File: config.mk
export PLATFORM = asap7
export DESIGN_NAME = instr_fetch_unit
export DESIGN_NICKNAME = d
export VERILOG_FILES = /design/src/rtl/instr_fetch_unit.sv
export SDC_FILE = /design/constraint.sdc
export NUM_CORES = 1
export LEC_CHECK = 0
export ABC_AREA = 1
export BUFFER_PORTS_ARGS = -buffer_cell BUFx4_ASAP7_75t_R
export CORE_MARGIN = 2
export CORE_UTILIZATION = 45
export CORNER = TC
export DETAILED_ROUTE_END_ITERATION = 8
export PLACE_DENSITY_LB_ADDON = 0.2
export RECOVER_POWER = 100
export SLEW_MARGIN = 30
export SYNTH_ARGS = -nofsm -noshare
export SYNTH_HDL_FRONTEND = slang
export SYNTH_SLANG_ARGS = --single-unit
File: constraint.sdc
# times in ps, capacitances in fF
create_clock -name clk -period 990 [get_ports clk]
set_input_delay 49.5 -clock clk [delete_from_list [all_inputs] [get_ports clk]]
set_output_delay 49.5 -clock clk [all_outputs]
set_load 3 [all_outputs]
File: src/rtl/instr_fetch_unit.sv
// ---------------------------------------------------------------------------
// instr_fetch_unit
//
// Instruction fetch stage in front of a dual-port, 16-bit, byte-addressed
// memory. Drives port A with the fetch PC and captures the big-endian word
// {mem[pc], mem[pc+1]} together with its PC into a small prefetch FIFO. The
// FIFO head is offered to the decoder.
//
// Ports:
//   clk, rst           clock (rising edge), asynchronous active-high reset
//   mem_addr  [15:0]   registered fetch PC driven to memory port A
//   mem_req            fetch request this cycle (combinational)
//   mem_gnt            port A granted to the fetch path this cycle
//   mem_rdata [15:0]   port A read data, combinational from mem_addr
//   out_valid          head entry present
//   out_ready          decoder accepts the head entry
//   out_instr [15:0]   head instruction word (zero when empty)
//   out_pc    [15:0]   byte address of the head word (zero when empty)
//   redirect_valid     branch/jump redirect: flush and restart at redirect_pc
//   redirect_pc [15:0] redirect target, any byte address (odd allowed)
//   halt               stop fetching; the FIFO keeps draining
//   halted             unit is in the HALTED state
//   count   [CW-1:0]   FIFO occupancy
//
// Handshakes (valid/ready): a transfer happens at a rising edge where both
// sides are high in the cycle before it. mem_req/mem_gnt pushes one word;
// out_valid/out_ready pops the head. Neither side may make its valid depend
// on its own ready. A redirect in the same cycle kills both transfers: the
// pushed word and the popped head are discarded, and the decoder must treat
// that handshake as never having happened.
// ---------------------------------------------------------------------------
module instr_fetch_unit #(
  parameter int          DEPTH    = 4,
  parameter logic [15:0] RESET_PC = 16'h0000,
  parameter int          CW       = 3
) (
  input  logic          clk,
  input  logic          rst,
  output logic [15:0]   mem_addr,
  output logic          mem_req,
  input  logic          mem_gnt,
  input  logic [15:0]   mem_rdata,
  output logic          out_valid,
  input  logic          out_ready,
  output logic [15:0]   out_instr,
  output logic [15:0]   out_pc,
  input  logic          redirect_valid,
  input  logic [15:0]   redirect_pc,
  input  logic          halt,
  output logic          halted,
  output logic [CW-1:0] count
);

  localparam int AW = $clog2(DEPTH);

  typedef enum logic [1:0] {
    FETCH  = 2'd0,
    FULL   = 2'd1,
    HALTED = 2'd2
  } state_t;

  state_t        state;
  logic [15:0]   fetch_pc;
  logic [AW-1:0] wr_ptr;
  logic [AW-1:0] rd_ptr;
  logic [15:0]   instr_buf [DEPTH];
  logic [15:0]   pc_buf    [DEPTH];

  logic          push;
  logic          pop;
  logic [CW-1:0] count_next;

  assign mem_addr = fetch_pc;
  assign halted   = (state == HALTED);

  // Requests are suppressed during a redirect so the word at the old PC is
  // never captured, and during reset so the memory sees no stray request.
  assign mem_req = !rst && (state == FETCH) && (count < CW'(DEPTH)) && !redirect_valid;

  assign out_valid = (count != '0);
  assign out_instr = out_valid ? instr_buf[rd_ptr] : 16'h0000;
  assign out_pc    = out_valid ? pc_buf[rd_ptr]    : 16'h0000;

  always_comb begin
    push       = 1'b0;
    pop        = 1'b0;
    count_next = count;
    // mem_req already excludes the full case, so a pop in the same cycle
    // cannot open a slot for a push: there is no full pass-through.
    push       = mem_req && mem_gnt;
    pop        = out_valid && out_ready && !redirect_valid;
    count_next = count + CW'(push) - CW'(pop);
  end

  // Control path: PC, pointers, occupancy and state.
  always_ff @(posedge clk or posedge rst) begin
    if (rst) begin
      fetch_pc <= RESET_PC;
      wr_ptr   <= '0;
      rd_ptr   <= '0;
      count    <= '0;
      state    <= FETCH;
    end else if (redirect_valid) begin
      fetch_pc <= redirect_pc;
      wr_ptr   <= '0;
      rd_ptr   <= '0;
      count    <= '0;
      state    <= FETCH;
    end else begin
      if (push) begin
        wr_ptr   <= wr_ptr + AW'(1);
        fetch_pc <= fetch_pc + 16'd2;  // wraps 16'hFFFE -> 16'h0000
      end
      if (pop) begin
        rd_ptr <= rd_ptr + AW'(1);
      end
      count <= count_next;
      // HALTED is sticky until redirect or reset; a grant in the halt
      // cycle itself is still captured above.
      if (halt || state == HALTED) begin
        state <= HALTED;
      end else if (count_next == CW'(DEPTH)) begin
        state <= FULL;
      end else begin
        state <= FETCH;
      end
    end
  end

  // Data path: entries need no reset because an empty FIFO reads as zero.
  always_ff @(posedge clk) begin
    if (push) begin
      instr_buf[wr_ptr] <= mem_rdata;
      pc_buf[wr_ptr]    <= fetch_pc;
    end
  end

endmodule

File: asap7_excerpts/config.mk
# From asap7/config.mk (excerpt)
# A value set with ?= is a default, which the design's own settings replace.
export DONT_USE_CELLS          = *x1p*_ASAP7* *xp*_ASAP7*
export DONT_USE_CELLS          += SDF* ICG*
export MIN_ROUTING_LAYER       ?= M2
export MIN_CLK_ROUTING_LAYER   ?= M4
export MAX_ROUTING_LAYER       ?= M7
File: asap7_excerpts/tech.lef
# From asap7/lef/asap7_tech_1x_201209.lef (excerpt)
LAYER M1
  TYPE ROUTING ;
  DIRECTION VERTICAL ;
  PITCH 0.036 ;
  WIDTH 0.018 ;
END M1
LAYER M2
  TYPE ROUTING ;
  DIRECTION HORIZONTAL ;
  WIDTH 0.018 ;
  PITCH 0.045 0.036 ;
END M2
LAYER M3
  TYPE ROUTING ;
  DIRECTION VERTICAL ;
  PITCH 0.036 ;
  WIDTH 0.018 ;
END M3
LAYER M4
  TYPE ROUTING ;
  DIRECTION HORIZONTAL ;
  PITCH 0.048 ;
  WIDTH 0.024 ;
END M4
LAYER M5
  TYPE ROUTING ;
  DIRECTION VERTICAL ;
  PITCH 0.048 ;
  WIDTH 0.024 ;
END M5
LAYER M6
  TYPE ROUTING ;
  DIRECTION HORIZONTAL ;
  PITCH 0.064 ;
  WIDTH 0.032 ;
END M6
LAYER M7
  TYPE ROUTING ;
  DIRECTION VERTICAL ;
  PITCH 0.064 ;
  WIDTH 0.032 ;
  TYPE ROUTING ;
  DIRECTION VERTICAL ;
END M7
# From asap7/lef/asap7sc7p5t_28_R_1x_220121a.lef (excerpt)
SITE asap7sc7p5t
  CLASS CORE ;
  SIZE 0.054 BY 0.270 ;
END asap7sc7p5t
File: asap7_excerpts/setRC.tcl
# From asap7/setRC.tcl (excerpt)
# kohm/um and fF/um, for estimates until the routed wires are extracted.
set_layer_rc -layer M2 -resistance 4.62311E-02 -capacitance 1.84542E-01
set_layer_rc -layer M3 -resistance 3.63251E-02 -capacitance 1.53955E-01
set_layer_rc -layer M4 -resistance 2.03083E-02 -capacitance 1.89434E-01
set_layer_rc -layer M5 -resistance 1.93005E-02 -capacitance 1.71593E-01
set_layer_rc -layer M6 -resistance 1.18619E-02 -capacitance 1.76146E-01
set_layer_rc -layer M7 -resistance 1.25311E-02 -capacitance 1.47030E-01
set_wire_rc -signal -resistance 3.23151E-02 -capacitance 1.73323E-01
set_wire_rc -clock -resistance 5.13971E-02 -capacitance 1.44549E-01
File: asap7_excerpts/cells.lib
/* Parts of the Liberty data used for synthesis and timing (excerpt, values as in the source).
   Cells: for some kinds of gate, the type with the most instances after synthesis of the first run.
   It also covers part of the worst setup path after synthesis of the first run. Delay tables are
   given for some arcs of that path, cut to the rows and columns near its slews and loads. Where
   several tables fit an arc's edges, the slowest sets its delay; tables that set no delay on this
   path are left out. Units and nominal conditions, the same in each file, are given once.
   Everything else is left out. */
/* asap7/lib/NLDM/asap7sc7p5t_AO_RVT_TT_nldm_211120.lib.gz */
library (asap7sc7p5t_AO_RVT_TT_nldm_211120) {
  delay_model : table_lookup;
  capacitive_load_unit (1,ff);
  leakage_power_unit : "1pW";
  time_unit : "1ps";
  voltage_unit : "1V";
  input_threshold_pct_fall : 50;
  input_threshold_pct_rise : 50;
  nom_temperature : 25;
  nom_voltage : 0.7;
  output_threshold_pct_fall : 50;
  output_threshold_pct_rise : 50;
  slew_lower_threshold_pct_fall : 10;
  slew_lower_threshold_pct_rise : 10;
  slew_upper_threshold_pct_fall : 90;
  slew_upper_threshold_pct_rise : 90;
  operating_conditions (PVT_0P7V_25C) {
    process : 1;
    temperature : 25;
    voltage : 0.7;
  }
  cell (AO21x1_ASAP7_75t_R) {
    area : 0.08748;
    leakage_power () {
      value : 121.333;
    }
    pin (Y) {
      direction : output;
      function : "(A1 * A2) + (B)";
      max_capacitance : 46.08;
    }
    pin (A1) {
      direction : input;
      capacitance : 0.556025;
      rise_capacitance : 0.556025;
      fall_capacitance : 0.547479;
    }
    pin (A2) {
      direction : input;
      capacitance : 0.57002;
      rise_capacitance : 0.57002;
      fall_capacitance : 0.56961;
    }
    pin (B) {
      direction : input;
      capacitance : 0.570737;
      rise_capacitance : 0.56451;
      fall_capacitance : 0.570737;
    }
  }
}
/* asap7/lib/NLDM/asap7sc7p5t_INVBUF_RVT_TT_nldm_220122.lib.gz */
library (asap7sc7p5t_INVBUF_RVT_TT_nldm_211120) {
  lu_table_template (delay_template_7x7_x1) {
    variable_1 : input_net_transition;
    variable_2 : total_output_net_capacitance;
  }
  cell (INVx1_ASAP7_75t_R) {
    area : 0.04374;
    pin (Y) {
      direction : output;
      function : "!A";
      max_capacitance : 46.08;
      timing () {
        related_pin : "A";
        timing_sense : negative_unate;
        timing_type : combinational;
        cell_fall (delay_template_7x7_x1) {
          index_1 ("5, 10, 20");
          index_2 ("0.72, 1.44");
          values ( \
            "6.00518, 8.39622", \
            "7.71302, 10.1596", \
            "10.1061, 13.3743" \
          );
        }
      }
    }
    pin (A) {
      direction : input;
      capacitance : 0.619928;
      rise_capacitance : 0.619928;
      fall_capacitance : 0.619647;
    }
  }
}
/* asap7/lib/NLDM/asap7sc7p5t_SEQ_RVT_TT_nldm_220123.lib */
library (asap7sc7p5t_SEQ_RVT_TT_nldm_220123) {
  cell (DFFHQNx1_ASAP7_75t_R) {
    area : 0.2916;
    leakage_power () {
      value : 229.737;
    }
    pin (QN) {
      direction : output;
      function : "IQN";
      max_capacitance : 46.08;
    }
    pin (CLK) {
      direction : input;
      capacitance : 0.474736;
      rise_capacitance : 0.474467;
      fall_capacitance : 0.474736;
    }
    pin (D) {
      direction : input;
      capacitance : 0.558822;
      rise_capacitance : 0.558822;
      fall_capacitance : 0.555706;
    }
    ff (IQN,IQNN) {
      clocked_on : "CLK";
      next_state : "!D";
    }
  }
}
/* asap7/lib/NLDM/asap7sc7p5t_SIMPLE_RVT_TT_nldm_211120.lib.gz */
library (asap7sc7p5t_SIMPLE_RVT_TT_nldm_211120) {
  lu_table_template (delay_template_7x7_x1) {
    variable_1 : input_net_transition;
    variable_2 : total_output_net_capacitance;
  }
  cell (AND2x2_ASAP7_75t_R) {
    area : 0.08748;
    pin (Y) {
      direction : output;
      function : "(A * B)";
      max_capacitance : 92.16;
      timing () {
        related_pin : "B";
        timing_sense : positive_unate;
        timing_type : combinational;
        cell_rise (delay_template_7x7_x1) {
          index_1 ("5, 10, 20");
          index_2 ("1.44, 2.88, 5.76");
          values ( \
            "19.3874, 22.9997, 29.2926", \
            "21.042, 24.6474, 30.9179", \
            "24.0901, 27.6689, 33.958" \
          );
        }
      }
    }
    pin (A) {
      direction : input;
      capacitance : 0.483326;
      rise_capacitance : 0.483326;
      fall_capacitance : 0.470103;
    }
    pin (B) {
      direction : input;
      capacitance : 0.526322;
      rise_capacitance : 0.526025;
      fall_capacitance : 0.526322;
    }
  }
  cell (MAJx2_ASAP7_75t_R) {
    area : 0.13122;
    pin (Y) {
      direction : output;
      function : "(A * B) + (A * C) + (B * C)";
      max_capacitance : 92.16;
      timing () {
        related_pin : "B";
        timing_sense : positive_unate;
        timing_type : combinational;
        when : "(!A * C)";
        cell_rise (delay_template_7x7_x1) {
          index_1 ("40, 80");
          index_2 ("1.44, 2.88");
          values ( \
            "34.8552, 38.5022", \
            "42.9026, 46.7365" \
          );
        }
      }
    }
    pin (A) {
      direction : input;
      capacitance : 0.597618;
      rise_capacitance : 0.597254;
      fall_capacitance : 0.597618;
    }
    pin (B) {
      direction : input;
      capacitance : 1.12771;
      rise_capacitance : 1.11877;
      fall_capacitance : 1.12771;
    }
    pin (C) {
      direction : input;
      capacitance : 0.95901;
      rise_capacitance : 0.95901;
      fall_capacitance : 0.958178;
    }
  }
  cell (NAND2x1_ASAP7_75t_R) {
    area : 0.08748;
    leakage_power () {
      value : 91.2355;
    }
    pin (Y) {
      direction : output;
      function : "(!A) + (!B)";
      max_capacitance : 46.08;
    }
    pin (A) {
      direction : input;
      capacitance : 0.990183;
      rise_capacitance : 0.990183;
      fall_capacitance : 0.953971;
    }
    pin (B) {
      direction : input;
      capacitance : 0.990331;
      rise_capacitance : 0.988843;
      fall_capacitance : 0.990331;
    }
  }
  cell (NAND3x2_ASAP7_75t_R) {
    area : 0.2916;
    pin (Y) {
      direction : output;
      function : "(!A) + (!B) + (!C)";
      max_capacitance : 92.16;
      timing () {
        related_pin : "A";
        timing_sense : negative_unate;
        timing_type : combinational;
        cell_fall (delay_template_7x7_x1) {
          index_1 ("5, 10, 20");
          index_2 ("2.88, 5.76");
          values ( \
            "9.39434, 13.4926", \
            "10.8631, 14.9708", \
            "13.6165, 18.1345" \
          );
        }
      }
    }
    pin (A) {
      direction : input;
      capacitance : 2.64384;
      rise_capacitance : 2.63564;
      fall_capacitance : 2.64384;
    }
    pin (B) {
      direction : input;
      capacitance : 2.58437;
      rise_capacitance : 2.58437;
      fall_capacitance : 2.48256;
    }
    pin (C) {
      direction : input;
      capacitance : 2.38467;
      rise_capacitance : 2.38467;
      fall_capacitance : 2.26772;
    }
  }
  cell (NOR2x1_ASAP7_75t_R) {
    area : 0.08748;
    pin (Y) {
      direction : output;
      function : "(!A * !B)";
      max_capacitance : 46.08;
      timing () {
        related_pin : "A";
        timing_sense : negative_unate;
        timing_type : combinational;
        cell_rise (delay_template_7x7_x1) {
          index_1 ("5, 10, 20");
          index_2 ("0.72, 1.44");
          values ( \
            "9.49606, 12.3667", \
            "11.0345, 13.9278", \
            "13.4771, 16.6966" \
          );
        }
      }
    }
    pin (A) {
      direction : input;
      capacitance : 1.00136;
      rise_capacitance : 0.963743;
      fall_capacitance : 1.00136;
    }
    pin (B) {
      direction : input;
      capacitance : 1.01718;
      rise_capacitance : 1.01718;
      fall_capacitance : 1.01471;
    }
  }
  cell (OR2x2_ASAP7_75t_R) {
    area : 0.08748;
    pin (Y) {
      direction : output;
      function : "(A) + (B)";
      max_capacitance : 92.16;
      timing () {
        related_pin : "B";
        timing_sense : positive_unate;
        timing_type : combinational;
        cell_fall (delay_template_7x7_x1) {
          index_1 ("10, 20");
          index_2 ("1.44, 2.88");
          values ( \
            "24.0987, 27.5225", \
            "27.3217, 30.7461" \
          );
        }
      }
    }
    pin (A) {
      direction : input;
      capacitance : 0.506717;
      rise_capacitance : 0.495458;
      fall_capacitance : 0.506717;
    }
    pin (B) {
      direction : input;
      capacitance : 0.520764;
      rise_capacitance : 0.520764;
      fall_capacitance : 0.519559;
    }
  }
  cell (XNOR2x1_ASAP7_75t_R) {
    area : 0.17496;
    pin (Y) {
      direction : output;
      function : "(A * B) + (!A * !B)";
      max_capacitance : 46.08;
      timing () {
        related_pin : "B";
        timing_sense : positive_unate;
        timing_type : combinational;
        when : "A";
        cell_fall (delay_template_7x7_x1) {
          index_1 ("10, 20, 40");
          index_2 ("1.44, 2.88");
          values ( \
            "21.5968, 26.0556", \
            "25.1206, 29.5674", \
            "30.9651, 35.5032" \
          );
        }
      }
    }
    pin (A) {
      direction : input;
      capacitance : 1.51956;
      rise_capacitance : 1.48636;
      fall_capacitance : 1.51956;
    }
    pin (B) {
      direction : input;
      capacitance : 1.51635;
      rise_capacitance : 1.50544;
      fall_capacitance : 1.51635;
    }
  }
}
; Word level (Yosys, flattened, before mapping)
; Memories as Yosys holds them, arrays and structs flattened.
; Index checks and enable logic that the tools add are counted.
[word_totals]
wordCells = 42
register_bits = 25
n_memories = 2
ramBits = 128
inputBits = 38
[memory_table]
columns = name, depth, width, read_ports, rd_ports_with_merged_regs, write_ports, line_no
row1 = instr_buf, 4, 16, 1, 0, 1, 66  ; logic [15:0] instr_buf [DEPTH];
row2 = pc_buf, 4, 16, 1, 0, 1, 67  ; logic [15:0] pc_buf [DEPTH];
[classes]
order_cmp = 1
eq_ne = 2
n_reduce_logical = 13
n_addsub = 5
muxes = 14
[ops]
columns = op, count
row1 = 2-to-1 mux 16 bit, 4
row2 = "adder 16 x 2 -> 16 bit, second input constant", 1
row3 = 2-to-1 mux 2 bit, 6
row4 = logical AND 1 bit, 6
row5 = "adder 2 x 1 -> 2 bit, second input constant", 2
row6 = nonzero test 2 bit, 2
row7 = adder 3 x 1 -> 3 bit, 1
row8 = "equality test 3 bit, second input constant", 1
row9 = "less-than comparator 3 bit, second input constant", 1
row10 = 2-to-1 mux 1 bit, 3
row11 = 2-to-1 mux 3 bit, 1
row12 = nonzero test 3 bit, 1
row13 = subtractor 3 x 1 -> 3 bit, 1
row14 = "equality test 2 bit, second input constant", 1
row15 = logical NOT 1 bit, 2
row16 = logical NOT 2 bit, 1
row17 = logical OR 1 bit, 1

; Longest topological paths before layout
; Gate-level depths: netlist of the first run.
[logic_depth]
ltp_word = 11
depth_mapped = 13
ltp_nobuf = 11

; Worst setup path after synthesis of the first run
; No wires, ideal clock.
[synth_path]
path_type = input to register
from = input rst
to = register state[0]
arrival_ps = 352.1
n_path_buf = 1
stages = 12
setup_slack_ps = 617.8
required_time_ps = 969.9
cell_sequence = INVx2 -> AND3x4 -> NAND3x2 -> BUFx6f -> XNOR2x1 -> OR2x2 -> FAx1 -> MAJx2 -> AND2x2 -> INVx1 -> OR3x1 -> NOR2x1
[synth_between]
elab_chain_cells = 11
[synth_lines]
columns = item, line_no
row1 = from (decl), 38  ; input logic rst,
row2 = logical NOT 1 bit (no source line), -
row3 = logical AND 1 bit (3 in a row), 78  ; assign mem_req = !rst && (state == FETCH) && (count < CW'(DEPTH)) && !redirect_valid;
row4 = logical AND 1 bit, 90  ; push = mem_req && mem_gnt;
row5 = adder 3 x 1 -> 3 bit, 92  ; count_next = count + CW'(push) - CW'(pop);
row6 = subtractor 3 x 1 -> 3 bit, 92
row7 = equality test 3 bit, 122  ; end else if (count_next == CW'(DEPTH)) begin
row8 = 2-to-1 mux 1 bit, 122
row9 = 2-to-1 mux 2 bit, 120  ; if (halt || state == HALTED) begin
row10 = 2-to-1 mux 2 bit, 103  ; end else if (redirect_valid) begin
row11 = to (signal assigned), 102  ; state <= FETCH;
row12 = to (signal assigned), 121  ; state <= HALTED;
row13 = to (signal assigned), 123  ; state <= FULL;
row14 = to (decl), 62  ; state_t state;
; Every way passes these cells.
; A chain may end at the register's enable or synchronous reset.

; Worst setup path after layout of the first run
[layout_path]
from = input rst
to = memory pc_buf[0][11]
[layout_between]
elab_chain_cells = 7
[layout_lines]
columns = item, line_no
row1 = logical NOT 1 bit (no source line), -
row2 = logical AND 1 bit (3 in a row), 78
row3 = logical AND 1 bit, 90
row4 = 2-to-1 mux 1 bit, 132  ; if (push) begin
row5 = 2-to-1 mux 1 bit (implied by the code), 134  ; pc_buf[wr_ptr] <= fetch_pc;
row6 = to (decl), 67
; Every way passes these cells.

; The excerpt's cells in the synthesized netlist of the first run
[synth_cells_by_type]
columns = lib_cell, count, total_area_um2
row1 = AO21x1, 166, 14.522
row2 = DFFHQNx1, 128, 37.325
row3 = NAND2x1, 112, 9.798
row4 = INVx1, 43, 1.881
row5 = AND2x2, 11, 0.962
row6 = NOR2x1, 10, 0.875
row7 = NAND3x2, 3, 0.875
row8 = OR2x2, 2, 0.175
row9 = XNOR2x1, 1, 0.175
row10 = MAJx2, 1, 0.131
row11 = other types (22), 308, 39.949
row12 = total, 785, 106.667

; Cell delays on the worst setup path before layout of the first run
; No wires, ideal clock.
[synth_path_start]
path_type = input to register
port_arrival_ps = 49.5
[synth_path_arcs]
columns = lib_cell, pins, edges, in_slew_ps, output_load_fF, arc_delay_ps, t_out_ps
row1 = INVx2, A->Y, fall->rise, 0.0, 19.45, 40.4, 89.9
row2 = AND3x4, B->Y, rise->rise, 86.5, 3.16, 43.4, 133.3
row3 = NAND3x2, A->Y, rise->fall, 16.6, 5.01, 15.9, 149.2
row4 = BUFx6f, A->Y, fall->fall, 22.5, 11.60, 28.1, 177.3
row5 = XNOR2x1, B->Y, fall->fall, 18.0, 1.44, 24.4, 201.7
row6 = OR2x2, B->Y, fall->fall, 16.7, 1.49, 26.4, 228.1
row7 = FAx1, CI->CON, fall->rise, 11.9, 1.12, 23.9, 252.0
row8 = MAJx2, B->Y, rise->rise, 44.1, 0.53, 33.3, 285.3
row9 = AND2x2, B->Y, rise->rise, 9.6, 1.18, 20.3, 305.6
row10 = INVx1, A->Y, rise->fall, 10.8, 0.59, 7.4, 313.1
row11 = OR3x1, A->Y, fall->fall, 7.2, 1.00, 27.6, 340.7
row12 = NOR2x1, A->Y, fall->rise, 14.4, 0.56, 11.4, 352.1
[synth_capture]
arrival_ps = 352.1
required_time_ps = 969.9
setup_slack_ps = 617.8

==> flow_metrics.tcl, run 1 <==
set metrics [dict create \
    status "completed" \
    gp_congestion 0.535 \
    cts-root-buf "BUFx4" \
    rsz0062_at_grt "false" \
    crit_path_end_kind "flip-flop" \
    synthToLayoutAreaGrowth_pct 15.6 \
    slew_violations 0 \
    die_w_um 19.4 \
    m3_wirelength_mm 1.08 \
    synth_area_um2 107 \
    synth_cell_types 32 \
    core-area_um2 232 \
    synth_top_cell_by_area "DFFHQNx1" \
    dr.pass1.iters 4 \
    via_per_inst 7.10 \
    grtUsageTotal_pct 7.17 \
    synth_top_area_share_pct 35.0 \
    layout_setup_ws_ps 436 \
    grt_max_degree 67 \
    synth_top_flop_cell "DFFHQNx1" \
    post-route-drc-count 0 \
    insertion_delay_ps 86 \
    finalClockSkew_ps 6.70 \
    hold_viol 0 \
    nFillCells 1189 \
    route.m4.wl_um 196 \
    cts_setup_buffers 0 \
    grt_pass1_vias 6842 \
    numCtsBuffers 17 \
    ctsHoldBuffers 29 \
    crit_top_cell "BUFx2" \
    peakVddDrop_mv 1.78 \
    ios 92 \
    ys_async_sr_fraction_pct 16.3 \
    drtIter0Drc 163 \
    worstPathArrival_ps 623 \
    finalSetupViolCount 0 \
    crit_path_max_fanout 35 \
    placed_area_um2 116 \
    hold_ws_ps 6.77 \
    hp-class "in2reg" \
    leakage_nw 112 \
    place.port_buffers 91 \
    period_minus_slack_ps 554 \
    initial_utilization_pct 46.0 \
    cap_violations 0 \
    yosys_warnings 1 \
    fmax_mhz 1810 \
    numClockSinks 153 \
    drt-total-wl_mm 2.24 \
    ys_seq_area_share_pct 43.9 \
    crit_type "in2reg" \
    stdcell_area_um2 123 \
    crit_required_ps 1059 \
    antenna_left 0 \
    max_slew.worst_pin.slew_ps 265 \
    preCtsSetupSlack_ps 531 \
    setup_tns_ps 0 \
    slowest_delay_ps 143 \
    grt_pass1_wl_mm 3.58 \
    final_net_count 943 \
    cts_tree "done" \
    grt_overflow 0 \
    path_cells "BUFx2, BUFx4, INVx1, AND3x1, NAND3x1, NOR2x1, NAND2x1, BUFx2, OAI21x1" \
    synthTopCellsByArea "DFFHQNx1, AO21x1, OA21x2" \
    syn_avg_cell_area_um2 0.136 \
    drive_above_1_share_pct 32.1 \
    finalCritPeriodShare_pct 55.9 \
    routed-via-count 7303 \
    dieArea_um2 376 \
    post_cts_resized 0 \
    core.rowCount 56 \
    startpoint_type "primary input" \
    cp_slowest_cell "NOR2x1" \
    powerDensity_nw_per_um2 5020 \
    post-dp-hpwl_mm 1.52 \
    syn_inst 785 \
    top_layer "M5" \
    routedWlPerCell_um 2.17 \
    wirelength_m2_um 919 \
    yosys_register_bits 153 \
    die_h_um 19.4 \
    clk_pin_slew_ps 18 \
    relSlewSlack_pct 17.1 \
    n_antenna_cell 0 \
    cts_max_level 4 \
    clockBufferDepth 2 \
]
## state kept, by name, indices dropped and copies added, names as in the netlist
signal	cells
rd_ptr	2
count	3
pc_buf	64
instr_buf	64
wr_ptr	2
state	2
mem_addr	16
## report_power, final
group	internal (mW)	total, mW	switching, mW
Clock	0.0957	0.172	0.0767
Combinational	0.0987	0.192	0.0929
Sequential	0.232	0.255	0.0225
Total	0.427	0.619	0.192
## layout by cell type (no fill, tap or decap)
cell type	count
AND2x2	11
AND3x1	5
AO21x1	166
AO221x1	4
AOI21x1	36
AOI22x1	7
BUFx10	18
BUFx12f	1
BUFx2	39
BUFx24	1
BUFx3	2
BUFx4	92
BUFx4f	1
BUFx6f	3
BUFx8	1
DFFASRHQNx1	25
DFFHQNx1	128
FAx1	1
INVx1	46
INVx2	2
INVx3	2
INVx4	6
INVx5	2
INVx6	2
MAJx2	1
NAND2x1	112
NAND3x1	1
NAND3x2	2
NOR2x1	11
NOR2x2	1
NOR3x1	2
OA211x2	1
OA21x2	98
OAI21x1	46
OR2x2	2
OR3x1	7
TIEHIx1	25
XNOR2x1	1
XOR2x2	6
## metal layers
metal	vias up	track usage (%)
M5	0	1.45
M3	350	14.1
M7	-	0
M6	0	0
M1	2855	-
M2	4036	16.6
M4	62	2.73
## cell type report
class / instances / area, µm² / area share, %
multi-input combinational: 521 / 51.4 / 41.7
sequential: 153 / 46.8 / 37.9
timing repair buffer: 137 / 13.2 / 10.7
clock buffer: 21 / 4.30 / 3.49
tap: 112 / 3.27 / 2.65
inverter: 49 / 2.22 / 1.80
tie: 25 / 1.09 / 0.887
clock inverter: 11 / 1.02 / 0.827
## synth_stat cells, types with 2 or more instances
cell type / n
AOI21x1: 36
BUFx12f: 2
BUFx3: 7
INVx2: 4
OA21x2: 98
XOR2x2: 6
AND3x1: 4
OR2x2: 2
OR3x1: 7
DFFASRHQNx1: 25
AO21x1: 166
DFFHQNx1: 128
NOR2x1: 10
BUFx6f: 12
NOR3x1: 2
OAI21x1: 46
NAND2x1: 112
AND2x2: 11
NOR2x2: 2
NAND3x2: 3
AO221x1: 4
BUFx2: 40
INVx1: 43
AOI22x1: 7
## logic make-up after synthesis
group,synth area share (%)
flip-flops,43.9
XOR/XNOR,1.07
buffers and inverters,7.57
AND/OR/NAND/NOR,13.6
other,0.0410
adder cells (fa/ha/maj),0.314
AO/OA/AOI/OAI,33.6
## path summary, 6_finish.rpt
kind | start | end | slack, ps | depth (start not counted)
setup / recovery | rst | pc_buf[0][11]$_DFFE_PP_ | 436 | 9
hold / removal | redirect_pc[11] | mem_addr[11]$_DFFE_PP0P_ | 7 | 4
setup reg to reg | count[2]$_DFF_PP0_ | pc_buf[0][11]$_DFFE_PP_ | 479 | 6
hold reg to reg | mem_addr[4]$_DFFE_PP0P_ | pc_buf[0][4]$_DFFE_PP_ | 52 | 1
max in group asynchronous | rst | rd_ptr[0]$_DFFE_PP0P_ | 899 | 3
min in group asynchronous | rst | mem_addr[0]$_DFFE_PP0P_ | 42 | 3
## worst max-delay path, delay by kind of cell
family | cells | cell delay, ps
AO/OA/AOI/OAI | 1 | 23
buffers and inverters | 4 | 207
AND/OR/NAND/NOR | 4 | 301
## stage by stage
stage | util, % | power (mW) | instances
CTS | 53.4 | 0.623 | 1027
floorplan | - | 0.408 | 809
finish | 53.2 | 0.619 | 1029
global placement | 49.7 | 0.447 | 959
global route | 53.2 | 0.638 | 1029
detailed placement | 50.2 | 0.451 | 966
No activity file was read; power rests on OpenSTA's default activity.
==> run 2: changes to the inputs <==
==> constraint.sdc (replaced) <==
# times in ps, capacitances in fF
create_clock -name clk -period 490 [get_ports clk]
set_input_delay 24.5 -clock clk [delete_from_list [all_inputs] [get_ports clk]]
set_output_delay 24.5 -clock clk [all_outputs]
set_load 3 [all_outputs]
==> run 2 against run 1 <==
Net effect:
- final cell count grew 4.4%
- routed wire length grew 0.85%
- clock power grew 92%
- worst setup slack lost 380 ps
- clock skew grew 0.83 ps
- register-to-register slack lost 410 ps
- largest power group unchanged
==> flow_metrics.tcl, run 2 (synthesis results as in run 1) <==
set metrics [dict create \
    crit_path_end "out_pc[7]" \
    p_seq_share_pct 41.5 \
    powerDensity_nw_per_um2 9820 \
    cap_violations 0 \
    status "completed" \
    slew_violations 0 \
    antenna_left 0 \
    insertion_delay_ps 86 \
    instances_no_fill 1074 \
    crit_required_ps 466 \
    cts_tree "done" \
    grt_overflow 0 \
    cts-root-buf "BUFx4" \
    post-route-drc-count 0 \
    routed-via-count 7564 \
    relSlewSlack_pct 17.1 \
    cp_top_family "buffers and inverters" \
    cp_slowest_cell "BUFx2" \
    numClockSinks 153 \
    intPower_uw 866 \
    die_h_um 19.4 \
    finalSetupViolCount 0 \
    crit_path_end_kind "output pin" \
    routedWlPerCell_um 2.10 \
    fin_util_pct 54.6 \
    grt_pass1_wl_mm 3.65 \
    finalClockSkew_ps 7.53 \
    drtIter0Drc 120 \
    r2r_start "state[0]$_DFF_PP0_" \
    worst_r2r_path_depth 10 \
    placed_area_um2 116 \
    grtUsageTotal_pct 7.25 \
    startpoint_type "flip-flop" \
    pwr-share-comb_pct 31.9 \
    die_w_um 19.4 \
    worstPathArrival_ps 405 \
    final_common_cell "AO21x1" \
    path_depth 5 \
    peakVddDrop_mv 2.92 \
    crit_path_max_fanout 66 \
    crit_type "reg2out" \
    placed_cells 964 \
    via_per_inst 7.04 \
    drt-total-wl_mm 2.26 \
    period_minus_slack_ps 430 \
    path_cells "BUFx2, AO21x1, AO21x1, AOI21x1, BUFx4" \
    most-common-layout-cells "AO21x1, DFFHQNx1, NAND2x1" \
    core-area_um2 232 \
    n_antenna_cell 0 \
    leakage_nw 115 \
    sw_frac_of_total_pct 30.3 \
    setup_tns_ps 0 \
    cts_setup_buffers 0 \
    slowest_delay_ps 99 \
    dr.pass1.iters 3 \
    ctsHoldBuffers 75 \
    cp-startpoint "rd_ptr[0]$_DFFE_PP0P_" \
    clkPwrFrac_pct 26.6 \
    rsz0062_at_grt "false" \
    numCtsBuffers 17 \
    max_slew.worst_pin.slew_ps 265 \
    r2r_slack_ps 70 \
    p_switching_uw 377 \
    post_cts_resized 0 \
    clk_pin_slew_ps 16 \
    dieArea_um2 376 \
    crit_buf_inv 2 \
    clockBufferDepth 2 \
    synthToLayoutAreaGrowth_pct 18.6 \
    cts_max_level 4 \
    grt_max_degree 67 \
    fmax_mhz 2330 \
    hold_viol 0 \
    ios 92 \
    core.rowCount 56 \
    gp_congestion 0.526 \
    place.port_buffers 91 \
    stdcell_area_um2 127 \
    hp-class "in2reg" \
    drive_above_1_share_pct 35.3 \
    grt_pass1_vias 7202 \
    final_net_count 989 \
    finalCritPeriodShare_pct 87.7 \
    r2r_end "state[0]$_DFF_PP0_" \
    post-dp-hpwl_mm 1.46 \
    crit_top_cell "AO21x1" \
    initial_utilization_pct 46.0 \
]
-- run 2: cell types whose count changed in the layout (fill, tap and decap cells not counted), moves of 2 or more --
cell	change
INVx6	-2
BUFx2	+46
INVx3	+4
BUFx4f	+3
INVx4	-5
INVx5	-2
-- run 2: layout make-up --
class	instances	area, µm²
Clock inverter	6	0.437
Inverter	49	2.22
Tie cell	25	1.09
Tap cell	112	3.27
Clock buffer	25	4.52
Multi-Input combinational cell	521	51.6
Fill cell	1173	105
Sequential cell	153	46.8
Timing Repair Buffer	183	16.6
-- run 2: worst min-delay path by stage --
| stage | end | depth (start not counted) | slack (ps) | startpoint |
|---|---|---|---|---|
| after floorplan | instr_buf[0][0]$_DFFE_PP_ | 2 | 29 | mem_rdata[0] |
| after global placement | mem_addr[11]$_DFFE_PP0P_ | 3 | 55 | redirect_pc[11] |
| after detailed placement | mem_addr[11]$_DFFE_PP0P_ | 3 | 56 | redirect_pc[11] |
| after CTS | state[1]$_DFF_PP0_ | 4 | 0.9 | halt |
| after global routing | instr_buf[0][11]$_DFFE_PP_ | 5 | 0.2 | mem_rdata[11] |
| final | instr_buf[0][11]$_DFFE_PP_ | 5 | 2 | mem_rdata[11] |
-- run 2: per-stage QoR --
stage	hold WS (ps)	setup slack [ps]	total power, mW
5_1_grt	0.226	42.5	1.28
6_report	2.18	60.4	1.24
4_1_cts	0.901	98.0	1.25
3_5_place_dp	55.8	108	0.913
2_1_floorplan	29.0	143	0.824
3_3_place_gp	55.3	116	0.904
-- run 2: power by group through the flow --
stage	Clock, mW	Sequential, mW	Combinational [mW]
after floorplan	0	0.520	0.304
after global routing	0.344	0.519	0.417
final	0.331	0.515	0.397
after CTS	0.333	0.515	0.400
after detailed placement	0	0.526	0.387
after global placement	0	0.525	0.380
-- run 2: routing by layer --
metal  global-route usage [%]  wire length, µm  up-vias
M1                          -                -     2945
M2                       16.6              911     4200
M3                       14.3             1100      361
M4                       2.91              202       58
M5                       1.45               44        0
M6                          0                0        0
M7                     0.0149                0        -
-- run 2: worst register-to-register path, stage delays in order (launching register included) --
cell         delay [ps]
DFFASRHQNx1          68
AND3x4               38
NAND3x1              69
INVx1                82
NOR2x1               34
FAx1                 31
MAJx2                36
AND2x2               21
INVx1                 9
OR3x1                17
NOR2x1               12
==> run 3: changes to the inputs <==
==> constraint.sdc (replaced) <==
# times in ps, capacitances in fF
create_clock -name clk -period 464 [get_ports clk]
set_input_delay 23.2 -clock clk [delete_from_list [all_inputs] [get_ports clk]]
set_output_delay 23.2 -clock clk [all_outputs]
set_load 3 [all_outputs]
==> run 3 against run 2 <==
Net effect:
- final cell count unchanged
- critical path type unchanged
- die area is the same
- worst setup slack got worse by 17 ps
- via count up 1.0%
- highest routed layer unchanged
- clock skew decreased by 1.3 ps
- global-route usage grew 0.15 points
==> flow_metrics.tcl, run 3 (synthesis results as in run 1) <==
set metrics [dict create \
    status "completed" \
    drtIter0Drc 171 \
    multi_input_area_um2 51.6 \
    cts_setup_buffers 0 \
    gr-usage-m4_pct 2.48 \
    crit_path_end_kind "output pin" \
    cts_tree "done" \
    grtUsageTotal_pct 7.40 \
    leakage_nw 117 \
    finalSetupViolCount 0 \
    clk_pin_slew_ps 17 \
    numClockSinks 153 \
    final_common_cell "AO21x1" \
    p_switching_uw 396 \
    cap_violations 0 \
    clockBufferDepth 2 \
    stdcell_area_um2 128 \
    crit_path_max_fanout 33 \
    dr.pass1.iters 4 \
    drt-total-wl_mm 2.27 \
    finalCritPeriodShare_pct 90.6 \
    crit_type "reg2out" \
    hold_viol 0 \
    relSlewSlack_pct 24.2 \
    drive_above_1_share_pct 35.4 \
    grt_pass1_wl_mm 3.74 \
    cts_max_level 4 \
    die_w_um 19.4 \
    dieArea_um2 376 \
    finalClockSkew_ps 6.25 \
    busiest_layer "M2" \
    most-common-layout-cells "AO21x1, DFFHQNx1, NAND2x1" \
    initial_utilization_pct 46.0 \
    via_per_inst 7.12 \
    period_minus_slack_ps 420 \
    routedWlPerCell_um 2.11 \
    powerDensity_nw_per_um2 10800 \
    fmax_mhz 2380 \
    p_total_mw 1.38 \
    grt_util_m3_pct 14.7 \
    setup_tns_ps 0 \
    n_antenna_cell 0 \
    routed-via-count 7642 \
    pwr-share-comb_pct 30.4 \
    startpoint_type "flip-flop" \
    core-area_um2 232 \
    regArea_um2 46.8 \
    cts-root-buf "BUFx4" \
    numCtsBuffers 17 \
    gp_congestion 0.542 \
    hp-class "in2reg" \
    crit_required_ps 441 \
    placed_area_um2 116 \
    grt_pass1_vias 7313 \
    worstPathArrival_ps 397 \
    die_h_um 19.4 \
    use_m2_pct 17.3 \
    nFillCells 1168 \
    synthToLayoutAreaGrowth_pct 19.7 \
    clkPwrFrac_pct 30.2 \
    insertion_delay_ps 85 \
    ios 92 \
    rsz0062_at_grt "false" \
    slew_violations 0 \
    antenna_left 0 \
    peakVddDrop_mv 3.37 \
    intPower_uw 983 \
    post-route-drc-count 0 \
    sw_frac_of_total_pct 28.7 \
    grt_overflow 0 \
    post-dp-hpwl_mm 1.49 \
    grt_max_degree 67 \
    p_seq_share_pct 39.4 \
    max_slew.worst_pin.slew_ps 243 \
    final_net_count 988 \
    core.rowCount 56 \
    place.port_buffers 91 \
]
## run 3: cell types whose count changed in the layout (fill, tap and decap cells not counted), sizes merged
| cell | change |
|---|---|
| INV | -5 |
| BUF | +5 |
## run 3: timing repair
action,4_1_cts,5_1_grt
hold buffers,75,2
endpoints found under the hold margin,106,2
gates resized for setup,0,0
## run 3: power by group through the flow
stage	clock network (mW)	registers (mW)	logic, mW
after CTS	0.419	0.544	0.422
after detailed placement	0	0.556	0.408
after global placement	0	0.554	0.401
after global routing	0.430	0.548	0.441
after floorplan	0	0.549	0.321
final	0.416	0.544	0.419
## run 3: final timing paths
| path | startpoint | end | slack (ps) | cells past startpoint |
|---|---|---|---|---|
| setup / recovery | count[0]$_DFF_PP0_ | out_pc[7] | 44 | 4 |
| hold / removal | halt | state[0]$_DFF_PP0_ | 4 | 5 |
| setup reg to reg | state[0]$_DFF_PP0_ | pc_buf[0][13]$_DFFE_PP_ | 51 | 6 |
| hold reg to reg | mem_addr[10]$_DFFE_PP0P_ | pc_buf[0][10]$_DFFE_PP_ | 52 | 1 |
| max in group asynchronous | rst | mem_addr[13]$_DFFE_PP0P_ | 391 | 5 |
| min in group asynchronous | rst | mem_addr[0]$_DFFE_PP0P_ | 39 | 5 |
## run 3: final cells by class
class / count / area share (%)
tie cells: 25 / 0.856
multi-input cells: 521 / 40.4
inverters: 49 / 1.76
flip-flops and latches: 153 / 36.6
clock inverters: 1 / 0.0571
well taps: 112 / 2.56
clock buffers: 31 / 4.77
repair buffers: 182 / 13.0
## run 3: per-layer routing
metal | vias up | routed length, µm
M6 | 0 | 0
M2 | 4268 | 927
M7 | - | 0
M5 | 0 | 39
M4 | 60 | 193
M3 | 370 | 1110
M1 | 2944 | -
## run 3: through the flow
stage | hold slack [ps] | utilization, % | setup slack (ps) | cells
after global routing | 0.0883 | 55.1 | 31.3 | 1074
after detailed placement | 54.0 | 50.1 | 83.8 | 965
after global placement | 53.9 | 49.9 | 91.9 | 963
final | 3.57 | 55.1 | 43.7 | 1074
after CTS | 1.12 | 55.1 | 67.6 | 1072
after floorplan | 27.7 | - | 118 | 809
## run 3: critical path, stage by stage (launching register included)
cell         delay [ps]
DFFASRHQNx1          70
AND3x1               36
BUFx2                97
AOI21x1              40
BUFx4                43
